<file path="src/rtl/pwm_fade_scheduler.sv">
// pwm_fade_scheduler: per-channel duty targets are accepted over a valid/ready
// handshake. On every fade tick one shared ramp engine sweeps all channels,
// one per cycle, moving each channel's current duty toward its target by at
// most STEP. The current duties drive a bank of PWM generators.
module pwm_fade_scheduler #(
  parameter int CHANNELS = 8,
  parameter int DUTY_W   = 16,
  parameter int MAX_DUTY = 14000,
  parameter int STEP     = 1,
  parameter int TICK_DIV = 125000,
  parameter int CHAN_W   = $clog2(CHANNELS)
) (
  input  logic                         clk,
  input  logic                         rst_n,
  input  logic                         req_valid,
  output logic                         req_ready,
  input  logic [CHAN_W-1:0]            req_chan,
  input  logic [DUTY_W-1:0]            req_target,
  output logic                         req_err,
  output logic [CHANNELS*DUTY_W-1:0]   duty_flat,
  output logic [CHANNELS-1:0]          ch_busy,
  output logic                         all_idle
);

  localparam int IDX_W  = $clog2(CHANNELS);
  localparam int TCNT_W = $clog2(TICK_DIV);
  localparam logic [DUTY_W:0]   STEP_X = (DUTY_W+1)'(STEP);
  localparam logic [DUTY_W-1:0] MAX_D  = DUTY_W'(MAX_DUTY);

  typedef enum logic {IDLE = 1'b0, SWEEP = 1'b1} state_t;

  state_t              state, state_nxt;
  logic [IDX_W-1:0]    idx, idx_nxt;
  logic [TCNT_W-1:0]   tcnt;
  logic                tick;
  logic [DUTY_W-1:0]   cur [CHANNELS];
  logic [DUTY_W-1:0]   tgt [CHANNELS];
  logic [DUTY_W-1:0]   sel_cur, sel_tgt, cur_nxt, tgt_clamped;
  logic [DUTY_W:0]     cur_x, tgt_x, diff, stp, nxt_x;
  logic                accept, chan_ok;

  assign tick        = (tcnt == TCNT_W'(TICK_DIV - 1));
  assign accept      = req_valid && req_ready;
  assign chan_ok     = ({1'b0, req_chan} < (CHAN_W+1)'(CHANNELS));
  assign tgt_clamped = (req_target > MAX_D) ? MAX_D : req_target;

  // Free-running fade tick divider; runs in every state so no tick is lost.
  always_ff @(posedge clk or negedge rst_n) begin
    if (!rst_n)    tcnt <= '0;
    else if (tick) tcnt <= '0;
    else           tcnt <= tcnt + TCNT_W'(1);
  end

  // FSM state and sweep index registers.
  always_ff @(posedge clk or negedge rst_n) begin
    if (!rst_n) begin
      state <= IDLE;
      idx   <= '0;
    end else begin
      state <= state_nxt;
      idx   <= idx_nxt;
    end
  end

  // Next-state: a tick launches a CHANNELS-cycle sweep; ready only in IDLE.
  always_comb begin
    state_nxt = state;
    idx_nxt   = idx;
    req_ready = 1'b0;
    case (state)
      IDLE: begin
        req_ready = 1'b1;
        if (tick) begin
          state_nxt = SWEEP;
          idx_nxt   = '0;
        end
      end
      SWEEP: begin
        if (idx == IDX_W'(CHANNELS - 1)) begin
          state_nxt = IDLE;
          idx_nxt   = '0;
        end else begin
          idx_nxt = idx + IDX_W'(1);
        end
      end
      default: state_nxt = IDLE;
    endcase
  end

  // Ramp engine: step the visited channel toward its target without overshoot.
  always_comb begin
    sel_cur = '0;
    sel_tgt = '0;
    for (int unsigned i = 0; i < CHANNELS; i++) begin
      if (idx == IDX_W'(i)) begin
        sel_cur = cur[i];
        sel_tgt = tgt[i];
      end
    end
    cur_x = {1'b0, sel_cur};
    tgt_x = {1'b0, sel_tgt};
    diff  = '0;
    stp   = '0;
    nxt_x = cur_x;
    if (cur_x < tgt_x) begin
      diff  = tgt_x - cur_x;
      stp   = (diff < STEP_X) ? diff : STEP_X;
      nxt_x = cur_x + stp;
    end else if (cur_x > tgt_x) begin
      diff  = cur_x - tgt_x;
      stp   = (diff < STEP_X) ? diff : STEP_X;
      nxt_x = cur_x - stp;
    end
    cur_nxt = nxt_x[DUTY_W-1:0];
  end

  // Current duties, targets and the bad-channel error pulse.
  always_ff @(posedge clk or negedge rst_n) begin
    if (!rst_n) begin
      for (int unsigned i = 0; i < CHANNELS; i++) begin
        cur[i] <= '0;
        tgt[i] <= '0;
      end
      req_err <= 1'b0;
    end else begin
      for (int unsigned i = 0; i < CHANNELS; i++) begin
        if (state == SWEEP && idx == IDX_W'(i))
          cur[i] <= cur_nxt;
        if (accept && chan_ok && req_chan == CHAN_W'(i))
          tgt[i] <= tgt_clamped;
      end
      req_err <= accept && !chan_ok;
    end
  end

  // Status decode and flattened duty bus straight from the registers.
  always_comb begin
    duty_flat = '0;
    ch_busy   = '0;
    for (int unsigned i = 0; i < CHANNELS; i++) begin
      duty_flat[i*DUTY_W +: DUTY_W] = cur[i];
      ch_busy[i]                    = (cur[i] != tgt[i]);
    end
    all_idle = ~|ch_busy;
  end

endmodule
</file>
<file path="config.mk">
export PLATFORM = asap7
export DESIGN_NAME = pwm_fade_scheduler
export DESIGN_NICKNAME = d
export VERILOG_FILES = /design/src/rtl/pwm_fade_scheduler.sv
export SDC_FILE = /design/constraint.sdc
export NUM_CORES = 1
export LEC_CHECK = 0
export BUFFER_PORTS_ARGS = -buffer_cell BUFx4_ASAP7_75t_R
export CAP_MARGIN = 10
export CELL_PAD_IN_SITES_DETAIL_PLACEMENT = 0
export CELL_PAD_IN_SITES_GLOBAL_PLACEMENT = 2
export CORE_MARGIN = 0.75
export CORE_UTILIZATION = 37
export CORNER = WC
export CTS_CLUSTER_DIAMETER = 50
export CTS_CLUSTER_SIZE = 14
export DETAILED_ROUTE_END_ITERATION = 10
export PLACE_DENSITY = 0.77
export SYNTH_ARGS = -nofsm -noshare
export SYNTH_HDL_FRONTEND = slang
export SYNTH_SLANG_ARGS = --single-unit
</file>
<file path="constraint.sdc">
# times in ps, capacitances in fF
create_clock -name clk -period 860 [get_ports clk]
set_input_delay 129 -clock clk [delete_from_list [all_inputs] [get_ports clk]]
set_output_delay 129 -clock clk [all_outputs]
set_load 0.5 [all_outputs]
</file>
# After elaboration in Yosys (flattened, before gate mapping)
# Cells that the tools add are included.
[classes]
add_sub_neg = 6
n_bitwise = 1
muxes = 29
magnitude_cmp = 5
reduce_logical = 21
eq_ne = 24
[ops]
columns = ["op", "count"]
rows = [
  ["$mux 16", 21],
  ["$ne 16x16->1", 8],
  ["$lt 17x1->1 const B", 2],
  ["$sub 16x16->17", 2],
  ["$eq 3x3->1 const B", 8],
  ["$add 17x1->17 const B", 1],
  ["$eq 17x17->1 const B", 1],
  ["$logic_and 1x1->1", 17],
  ["$mux 17", 1],
  ["$add 16x16->16", 1],
  ["$gt 16x14->1 const B", 1],
  ["$gt 16x16->1", 1],
  ["$lt 16x16->1", 1],
  ["$sub 16x16->16", 1],
  ["$eq 3x2->1 const B", 4],
  ["$reduce_or 8->1", 1],
  ["$eq 3x1->1 const B", 2],
  ["$logic_not 3->1", 2],
  ["$mux 3", 2],
  ["$pmux 3 s2", 1],
  ["$add 3x1->3 const B", 1],
  ["$mux 1", 3],
  ["$ne 2x2->1 const B", 1],
  ["$pmux 1 s2", 1],
  ["2 further kinds", 2],
]
[word_totals]
output_inout_bits = 139
ff_bits = 277
wordCells = 105

# Logic depth before layout (Yosys ltp)
# Gate-level depths: netlist (run 1).
[depth]
ltp_word = 15
ltp_mapped = 16

# Worst setup path after synthesis (run 1)
# OpenSTA, ideal clock, no wires.
[synth_timing]
kind = "register -> register"
from = "reg idx[0]"
to = "reg cur, in the netlist duty_flat[8]"
path_stages_with_launch = 16
required_ps = 847.1
slack_ps = 28.5
t_arrival_ps = 818.7
period_less_slack_ps = 831.5
path_cell_list = "DFFASRHQNx1 BUFx12f NOR2x2 BUFx2 AO22x1 AO221x1 AOI211x1 XNOR2x2 OR5x1 NOR3x1 AOI211x1 OR4x1 OR4x1 OA211x2 BUFx6f OA221x2"
[synth_between]
elab_chain_cells = 15
elab_cells_between_ends = 37
classes_between = "add/sub (4); order compare (4); eq/ne (7); mux (20); reduce/logical (2)"
[synth_rtl]
columns = ["item", "line_no", "rtl"]
rows = [
  ["start: declaration", "33", "logic [IDX_W-1:0] idx, idx_nxt;"],
  ["start signal: assignment", "61", "idx <= idx_nxt;"],
  ["$logic_not 3->1", "95, 127", ""],
  ["$mux 16 (8 in a row)", "95", "if (idx == IDX_W'(i)) begin"],
  ["$sub 16x16->17", "110", "diff = cur_x - tgt_x;"],
  ["$lt 17x1->1", "111", "stp = (diff < STEP_X) ? diff : STEP_X;"],
  ["$mux 16", "111", ""],
  ["$sub 16x16->16", "112", "nxt_x = cur_x - stp;"],
  ["$mux 16", "109", "end else if (cur_x > tgt_x) begin"],
  ["$mux 16", "105", "if (cur_x < tgt_x) begin"],
  ["end signal: indexed assignment", "128", "cur[i] <= cur_nxt;"],
  ["end: declaration", "36", "logic [DUTY_W-1:0] cur [CHANNELS];"],
]
# Parallel ways exist; a longest one is shown, timed or not.
# A chain may end at the register's enable or synchronous reset.

# Worst setup path after layout (run 1)
[layout_timing]
from = "reg idx[0]"
to = "reg cur, in the netlist duty_flat[27]"
[layout_between]
elab_chain_cells = 15
elab_cells_between_ends = 37
classes_between = "add/sub (4); order compare (4); eq/ne (7); mux (20); reduce/logical (2)"
[layout_rtl]
columns = ["item", "line_no"]
rows = [
  ["$logic_not 3->1", "95"],
  ["$mux 16 (8 in a row)", "95"],
  ["$sub 16x16->17", "110"],
  ["$lt 17x1->1", "111"],
  ["$mux 16", "111"],
  ["$sub 16x16->16", "112"],
  ["$mux 16", "109"],
  ["$mux 16", "105"],
]
# Parallel ways exist; a longest one is shown, timed or not.

==> results.json, run 1 <==
{
  "core_area_sq_um": 648.3,
  "synth-simple-area-share_pct": 18.18,
  "critPathCaptureType": "flip-flop",
  "syn_inst": 1729,
  "grt_pass1_wl_microns": 12420,
  "synthFlopType": "DFFASRHQNx1",
  "power_leakage_nw": 4116,
  "start_kind": "flip-flop",
  "ys_seq_area_share_pct": 40.80,
  "utilization_pct": 45.45,
  "synth_xor_xnor_area_share_pct": 7.558,
  "clk_pin_slew_ps": 21,
  "p_per_area_nw_per_um2": 1906,
  "crit_chain": "BUFx6f, NOR2x2, BUFx6f, BUFx6f, BUFx2, AOI22x1, OA211x2, AO21x1, OA31x2, OA211x2, OAI21x1, AOI211x1, OR4x1, BUFx3, OA22x2, XNOR2x2, OA21x2",
  "rows": 94,
  "fin_crit_sh_pct": 103.5,
  "rsz0062_at_grt": "yes",
  "ant_nets": 0,
  "worst-path-buf-inv": 5,
  "numClockSinks": 261,
  "drc": 0,
  "m2_length_microns": 3310,
  "final_cells": 2504,
  "place.gp.congestion": 0.6600,
  "fin_crit_ps": 890.0,
  "io_pins": 161,
  "post_synth_fa_ha_maj_area_fraction_pct": 0.3788,
  "drive_above_1_share_pct": 39.46,
  "synth_cell_type_count": 51,
  "synth.avg_cell_area_sq_um": 0.1403,
  "areaGrowthSynthToFinish_pct": 21.51,
  "max_stage_delay_ps": 111,
  "synth_warnings": 1,
  "status": "finished, violations left",
  "yosysMostFrequentCell": "DFFASRHQNx1",
  "first_pass_iters": 6,
  "fin_ws_ps": -29.96,
  "tightest_slew_ps": 272.7,
  "routed_wirelength_microns": 9209,
  "dieHeight_microns": 27.10,
  "grt_max_degree": 65,
  "cts_tree": "done",
  "cp_top_family": "compound AO/OA/AOI/OAI gates",
  "hold-worst-slack_ps": 24.73,
  "grtUsageTotal_pct": 14.62,
  "relSlewSlack_pct": 14.79,
  "cts_inserted_buffers": 22,
  "r2r_setup_slack_ps": -30,
  "netlist_area_sq_um": 242.5,
  "gr-total-overflow": 0,
  "failed_checks": "setup timing",
  "fmaxAchievable_ghz": 1.124,
  "path_max_fanout": 8,
  "cts_root_buf": "BUFx8",
  "num_vias": 20886,
  "crit_type": "reg -> reg",
  "die_x_microns": 27.10,
  "synth_compound_area_share_pct": 25.49,
  "dp_hpwl_microns": 7036,
  "wl_per_cell_microns": 3.678,
  "cpMostUsedCell": "BUFx6f",
  "clock_path_buffers": 3,
  "setup_violations": 87,
  "portBuffers": 159,
  "synth_top_cells_by_count": "DFFASRHQNx1, INVx1, OA21x2",
  "cp_data_arrival_time_ps": 986,
  "async_flop_share_pct": 100.0,
  "synth_comb_area_leader": "compound AO/OA/AOI/OAI gates",
  "synth.area.top_cells": "DFFASRHQNx1, OA21x2, AO21x1",
  "dr_wl_m4_microns": 1070,
  "cp_num_cells": 17,
  "slowest_stage": "DFFASRHQNx1",
  "hold_class": "in -> async",
  "drt_iter0_markers": 517,
  "cap_viol_max_count": 0,
  "synth_seq_cells": 261,
  "fillers": 3415,
  "start_util_pct": 37.41,
  "grt_pass1_vias": 16923,
  "skew_ps": 14.64,
  "rr_worst_depth": 17,
  "synth_top_area_cell": "DFFASRHQNx1",
  "diodes": 0,
  "report.final.slew_viol_count": 0,
  "final_nets": 2290,
  "htreeDepth": 1,
  "vias_per_cell": 8.341,
  "pre_cts_ws_ps": -37.87,
  "synth.top_cell.area_share_pct": 40.80,
  "clock_latency_ps": 137,
  "ir_worst_vdd_mv": 1.124,
  "finalPower_mw": 0.5616,
  "cp_data_required_time_ps": 956,
  "dp.cells": 2441,
  "m3_length_microns": 4615,
  "dieArea_sq_um": 734.4,
  "finalHoldViolCount": 0
}
## power by group
group | switching (mW) | internal [mW] | total, mW
combinational | 0.0452 | 0.0476 | 0.0962
clock | 0.109 | 0.130 | 0.240
sequential | 0.0180 | 0.207 | 0.226
## timing repair
action                                  CTS  global route
setup buffers                            21            14
gates cloned                              3             1
hold endpoints to repair                  3             0
pin swaps                                33            39
resized for setup                        27            21
hold buffers                              1             0
endpoints found under the setup margin  104           106
## cells by family (layout without fill, tap and decap cells)
group                    count (synthesis)  in the layout
buffers and inverters                  320            598
other                                    2            262
adder cells (fa/ha/maj)                  7              7
AND/OR/NAND/NOR                        484            485
flip-flops                             261            261
AO/OA/AOI/OAI                          541            541
XOR/XNOR                               114            114
## state kept, by name, summed over array words and instances, names as in the netlist
name       cells
state          1
idx            3
duty_flat    128
tgt          112
tcnt          17
## worst register-to-register path, stage delays in order, from the launching register on
cell	delay, ps
DFFASRHQNx1	111
BUFx6f	45
NOR2x2	26
BUFx6f	36
BUFx6f	28
BUFx2	28
AOI22x1	22
OA211x2	73
AO21x1	44
OA31x2	45
OA211x2	50
OAI21x1	28
AOI211x1	39
OR4x1	68
BUFx3	37
OA22x2	39
XNOR2x2	78
OA21x2	54
## final timing paths
| path | to | from |
|---|---|---|
| worst max-delay path | duty_flat[27] | idx[0] |
| worst min-delay path | duty_flat[5] | rst_n |
| worst max register to register | duty_flat[27] | idx[0] |
| worst min register to register | tcnt[0] | tcnt[0] |
| max in group asynchronous | duty_flat[25] | rst_n |
| min in group clk | tgt[2] | req_target[2] |
## per-stage QoR
step                      TNS [ps]  cell area (sq um)
after floorplan                  0              253.9
after global placement       -1173              282.8
after detailed placement     -1993              282.8
after CTS                   -199.7              293.0
after global routing         -1990              294.7
final                       -886.5              294.7
## cells in the final DEF, fill, tap and decap left out, types with 18 or more instances in the layout
cell         instances
AND2x2              87
AND3x1              42
AO21x1             156
AO221x1             26
AO22x1              23
AO32x1              18
AOI21x1             25
BUFx16f             19
BUFx2              116
BUFx3               34
BUFx4              159
BUFx6f              40
DFFASRHQNx1        261
INVx1              215
NAND2x1            111
NOR2x1              61
OA211x2             29
OA21x2             165
OR2x2               45
OR3x1               58
OR4x1               38
TIEHIx1            261
XNOR2x2             39
XOR2x2              72
## metal layers
layer / GRT usage (%) / part of all wire [%] / up-vias
M1: - / - / 6748
M2: 34.85 / 36 / 12161
M3: 30.57 / 50 / 1771
M4: 3.380 / 12 / 200
M5: 2.258 / 2.3 / 6
M6: 0 / 0.054 / 0
M7: 0 / 0 / -
## layout make-up
type	instances	area [sq um]	area share [%]
Clock inverter	2	0.4666	0.1583
Tie cell	262	11.46	3.889
Tap cell	236	6.882	2.335
Sequential cell	261	98.94	33.58
Multi-Input combinational cell	1147	125.9	42.74
Clock buffer	22	6.619	2.246
Timing Repair Buffer	356	34.72	11.78
Inverter	218	9.637	3.271
Power figures use the tool's default switching activity.
==> inputs of run 2 (changes only) <==
CELL_PAD_IN_SITES_GLOBAL_PLACEMENT = 1   (was 2)
CORE_UTILIZATION = 40   (was 37)
PLACE_DENSITY = 0.71   (was 0.77)
==> run 2 against run 1 <==
- the flow finishes with violations (slew limit, setup timing)
- hold slack lost 17 ps
- register-to-register slack is essentially flat
- sequential power is essentially flat
- first-iteration DRC count shrank 7.5%
- flip-flop and latch count is the same
- clock power is essentially flat
- routed wire length shrank 2.2%
- clock skew shrank 0.58 ps
- via count shrank 1.3%
- sequential share of layout area grew 0.44 points
- die area shrank 7.1%
- global-route usage grew 0.91 points
- critical path type unchanged
- critical endpoint is now duty_flat[104]
==> results.json, run 2 (synthesized netlist as in run 1, its figures left out) <==
{
  "diodes": 0,
  "num_vias": 20618,
  "p_per_area_nw_per_um2": 1935,
  "numClockSinks": 261,
  "final_cell_mix": "DFFASRHQNx1, TIEHIx1, INVx1",
  "power.share.clock_pct": 42.8,
  "fin_crit_ps": 890.4,
  "grtUsageTotal_pct": 15.53,
  "gr-total-overflow": 0,
  "clock_latency_ps": 135,
  "grt_max_degree": 89,
  "dieHeight_microns": 26.12,
  "critPathCaptureType": "flip-flop",
  "start_util_pct": 40.62,
  "path_max_fanout": 11,
  "drc": 0,
  "drt_iter0_markers": 478,
  "tightest_slew_ps": 323.5,
  "dp.cells": 2363,
  "clk_pin_slew_ps": 20,
  "multiInputGateArea_sq_um": 125.9,
  "failed_checks": "slew limit, setup timing",
  "skew_ps": 14.06,
  "tns_ps": -1170,
  "vias_per_cell": 8.537,
  "fin_crit_sh_pct": 103.5,
  "io_pins": 161,
  "drive_above_1_share_pct": 38.26,
  "ant_nets": 0,
  "setup_violations": 62,
  "relSlewSlack_pct": -1.090,
  "wl_per_cell_microns": 3.731,
  "internal-power_mw": 0.3895,
  "rows": 90,
  "cp_data_required_time_ps": 976,
  "die_x_microns": 26.12,
  "p_seq_share_pct": 40.2,
  "seq_area_sq_um": 98.94,
  "fin_ws_ps": -30.40,
  "crit_type": "reg -> reg",
  "comb_power_share_pct": 17.0,
  "final_nets": 2257,
  "report.final.slew_viol_count": 12,
  "grt_pass1_wl_microns": 12180,
  "cts_tree": "done",
  "cp_data_arrival_time_ps": 1007,
  "rsz0062_at_grt": "yes",
  "start_kind": "flip-flop",
  "pre_cts_ws_ps": -32.33,
  "final_cells": 2415,
  "place.gp.congestion": 0.6580,
  "fillers": 3139,
  "first_pass_iters": 5,
  "dp_hpwl_microns": 6836,
  "portBuffers": 159,
  "fmaxAchievable_ghz": 1.123,
  "largest_register_ffs": 128,
  "hold_class": "in -> async",
  "core_area_sq_um": 597.1,
  "htreeDepth": 1,
  "routed_wirelength_microns": 9011,
  "p_sw_mw": 0.1693,
  "ir_worst_vdd_mv": 1.062,
  "finalHoldViolCount": 0,
  "cap_viol_max_count": 0,
  "areaGrowthSynthToFinish_pct": 19.94,
  "dieArea_sq_um": 682.3,
  "cts_root_buf": "BUFx8",
  "swShare_pct": 30.08,
  "cts_inserted_buffers": 22,
  "power_leakage_nw": 4073,
  "status": "finished, violations left",
  "clock_path_buffers": 3,
  "grt_pass1_vias": 17165
}
==> run 2: worst max-delay path, stage by stage (launching register included) <==
cell         delay [ps]
DFFASRHQNx1          94
BUFx6f               43
NOR2x2               29
BUFx6f               38
AO22x1               58
AOI221x1             54
AO21x1               63
XNOR2x2              66
OA211x2              56
OAI21x1              28
AOI211x1             39
OR4x1                73
OR4x1                60
OA211x2              94
OA221x2              68
==> run 2: power groups by stage <==
stage	registers, mW	clock network, mW	logic, mW
2_1_floorplan	0.224	0	0.0725
3_3_place_gp	0.229	0	0.0922
3_5_place_dp	0.229	0	0.0927
4_1_cts	0.226	0.240	0.0937
5_1_grt	0.227	0.250	0.0991
6_report	0.226	0.241	0.0957
==> run 2: path summary, 6_finish.rpt <==
path	from	cells after the start	end	slack [ps]
max	idx[1]	14	duty_flat[104]	-30
min	rst_n	1	duty_flat[23]	7
max reg2reg	idx[1]	14	duty_flat[104]	-30
min reg2reg	tcnt[0]	0	tcnt[0]	89
max in group asynchronous	rst_n	2	tgt[12]	613
min in group clk	req_target[3]	3	tgt[51]	58
==> run 2: metrics by stage <==
| stage | instance area (sq um) | power [mW] | hold slack [ps] | util (%) |
|---|---|---|---|---|
| 3_3_place_gp | 279.3 | 0.3216 | 86.46 | 46.78 |
| 6_report | 290.9 | 0.5629 | 7.452 | 48.72 |
| 4_1_cts | 290.0 | 0.5592 | 10.30 | 48.57 |
| 2_1_floorplan | 253.9 | 0.2966 | 83.54 | - |
| 5_1_grt | 290.9 | 0.5756 | 9.539 | 48.72 |
| 3_5_place_dp | 279.3 | 0.3222 | 89.45 | 46.78 |
==> run 2: routing by layer <==
layer,GRT usage [%],share of wire (%),vias up,wire length [microns]
M1,-,-,6681,-
M2,34.90,34,11815,3046
M3,32.57,50,1892,4499
M4,4.824,13,220,1178
M5,3.341,3.1,10,275
M6,0,0.12,0,11
M7,0,0,-,0
==> run 2: cell type report <==
| cell class | instances | share of cell area [%] |
|---|---|---|
| clock buffer | 23 | 2.386 |
| timing repair buffer | 323 | 11.22 |
| tap | 180 | 1.805 |
| sequential | 261 | 34.02 |
| tie | 262 | 3.940 |
| clock inverter | 1 | 0.03008 |
| multi-input combinational | 1147 | 43.29 |
| inverter | 218 | 3.313 |
==> run 2: what timing repair did <==
item | 4_1_cts | 5_1_grt
setup buffers | 19 | 6
pin swaps | 29 | 40
resized for setup | 38 | 8
hold buffers | 0 | 0
cloned | 4 | 0
setup endpoints to repair | 114 | 121
==> inputs of run 3 (changes only) <==
CORE_UTILIZATION = 44   (was 40)
PLACE_DENSITY = 0.77   (was 0.71)
==> run 3 against run 2 <==
- the run ends with setup timing unresolved
- clock skew is 2.9 ps higher
- clock power hardly changed
- routed wire length decreased by 3.3%
- final cell count about the same
- critical path depth is 2 higher
- cell area decreased by 0.27%
- non-clock buffer count up 8
- largest cell class unchanged
- largest power group unchanged
==> results.json, run 3 (synthesized netlist as in run 1, its figures left out) <==
{
  "rows": 86,
  "start_util_pct": 44.56,
  "grtUsageTotal_pct": 16.35,
  "io_pins": 161,
  "drc": 0,
  "dp.cells": 2367,
  "hold_class": "in -> async",
  "cts_root_buf": "BUFx8",
  "drive_above_1_share_pct": 38.59,
  "relSlewSlack_pct": 6.273,
  "fmaxAchievable_ghz": 1.134,
  "rr_worst_depth": 16,
  "routed_wirelength_microns": 8712,
  "fin_ws_ps": -21.60,
  "swShare_pct": 30.49,
  "reg2reg_to": "duty_flat[27]",
  "internal-power_mw": 0.3847,
  "crit_type": "reg -> reg",
  "dp_hpwl_microns": 6611,
  "rsz0062_at_grt": "yes",
  "cp_data_required_time_ps": 953,
  "clock_path_buffers": 3,
  "clock_latency_ps": 137,
  "ant_nets": 0,
  "ir_worst_vdd_mv": 1.094,
  "portBuffers": 159,
  "seq_area_sq_um": 98.94,
  "htreeDepth": 1,
  "numClockSinks": 261,
  "comb_power_share_pct": 17.0,
  "path_max_fanout": 11,
  "grt_pass1_wl_microns": 11810,
  "drt_iter0_markers": 599,
  "fin_crit_ps": 881.6,
  "finalHoldViolCount": 0,
  "power_leakage_nw": 4022,
  "cts_tree": "done",
  "dieArea_sq_um": 623.8,
  "fin_crit_sh_pct": 102.5,
  "report.final.slew_viol_count": 0,
  "areaGrowthSynthToFinish_pct": 19.62,
  "cap_viol_max_count": 0,
  "failed_checks": "setup timing",
  "core_area_sq_um": 544.2,
  "largest_register_ffs": 128,
  "final_cells": 2416,
  "pre_cts_ws_ps": -17.25,
  "r2r_setup_slack_ps": -22,
  "first_pass_iters": 4,
  "die_x_microns": 24.98,
  "tightest_slew_ps": 299.9,
  "critPathCaptureType": "flip-flop",
  "dieHeight_microns": 24.98,
  "hold-worst-slack_ps": 22.47,
  "cp_data_arrival_time_ps": 975,
  "p_seq_share_pct": 40.5,
  "worstSetupStartpoint": "idx[1]",
  "p_sw_mw": 0.1705,
  "gr-total-overflow": 0,
  "grt_pass1_vias": 16722,
  "final_cell_mix": "DFFASRHQNx1, TIEHIx1, INVx1",
  "power.share.clock_pct": 42.5,
  "diodes": 0,
  "start_kind": "flip-flop",
  "skew_ps": 16.99,
  "r2r_start": "idx[1]",
  "num_vias": 20609,
  "status": "finished, violations left",
  "vias_per_cell": 8.530,
  "final_nets": 2266,
  "place.gp.congestion": 0.6571,
  "p_per_area_nw_per_um2": 1928,
  "fillers": 2984,
  "grt_max_degree": 78,
  "cts_inserted_buffers": 22,
  "clk_pin_slew_ps": 20,
  "setup_violations": 80,
  "wl_per_cell_microns": 3.606,
  "multiInputGateArea_sq_um": 125.9
}
-- run 3: how the worst max path moves through the flow --
stage / endpoint / slack (ps) / depth (start not counted)
3_5_place_dp: duty_flat[13] / -17 / 13
4_1_cts: duty_flat[107] / -7 / 16
6_report: duty_flat[27] / -22 / 16
5_1_grt: duty_flat[27] / -32 / 15
2_1_floorplan: duty_flat[8] / 28 / 15
3_3_place_gp: duty_flat[13] / -8 / 13
-- run 3: power groups by stage --
stage / sequential (mW) / clock [mW] / combinational, mW
after detailed placement: 0.229 / 0 / 0.0920
after CTS: 0.226 / 0.236 / 0.0928
final: 0.226 / 0.238 / 0.0953
after global routing: 0.227 / 0.245 / 0.0983
after floorplan: 0.224 / 0 / 0.0725
after global placement: 0.229 / 0 / 0.0915
-- run 3: per-stage QoR --
| step | cell area (sq um) | power [mW] | utilization (%) | TNS [ps] |
|---|---|---|---|---|
| 2_1_floorplan | 253.9 | 0.2966 | - | 0 |
| 3_3_place_gp | 279.8 | 0.3209 | 51.43 | -125.7 |
| 3_5_place_dp | 279.8 | 0.3214 | 51.43 | -468.9 |
| 4_1_cts | 288.3 | 0.5546 | 52.98 | -56.11 |
| 5_1_grt | 290.1 | 0.5699 | 53.30 | -1350 |
| 6_report | 290.1 | 0.5592 | 53.30 | -728.4 |
-- run 3: worst max-delay path, cell delays in order, from the launching register on --
cell and delay (ps):
DFFASRHQNx1 94, BUFx6f 43, NOR2x2 25, BUFx6f 35
BUFx6f 32, AO32x1 51, AO21x1 37, OR3x1 53
AND2x2 37, OR5x1 94, NOR3x1 30, AOI211x1 34
OR4x1 66, BUFx3 37, OA22x2 39, XNOR2x2 77
OA21x2 51
-- run 3: metal layers --
layer | track usage (%) | wire, microns | up-vias
M1 | - | - | 6701
M5 | 2.567 | 220 | 4
M7 | 0 | 0 | -
M4 | 4.365 | 1289 | 202
M6 | 0 | 6 | 0
M3 | 34.75 | 4342 | 2047
M2 | 37.74 | 2852 | 11655
-- run 3: layout make-up --
type,instances,share of cell area [%]
inverters,218,3.322
flip-flops and latches,261,34.11
repair buffers,331,11.04
multi-input cells,1148,43.40
clock inverters,2,0.1608
tie cells,262,3.951
well taps,172,1.729
clock buffers,22,2.282
-- run 3: what timing repair did --
item	4_1_cts	5_1_grt
pin swaps	23	11
resized for setup	13	15
setup buffers	8	10
hold endpoints to repair	12	0
endpoints found under the setup margin	63	104
hold buffers	1	0
gates cloned	2	4
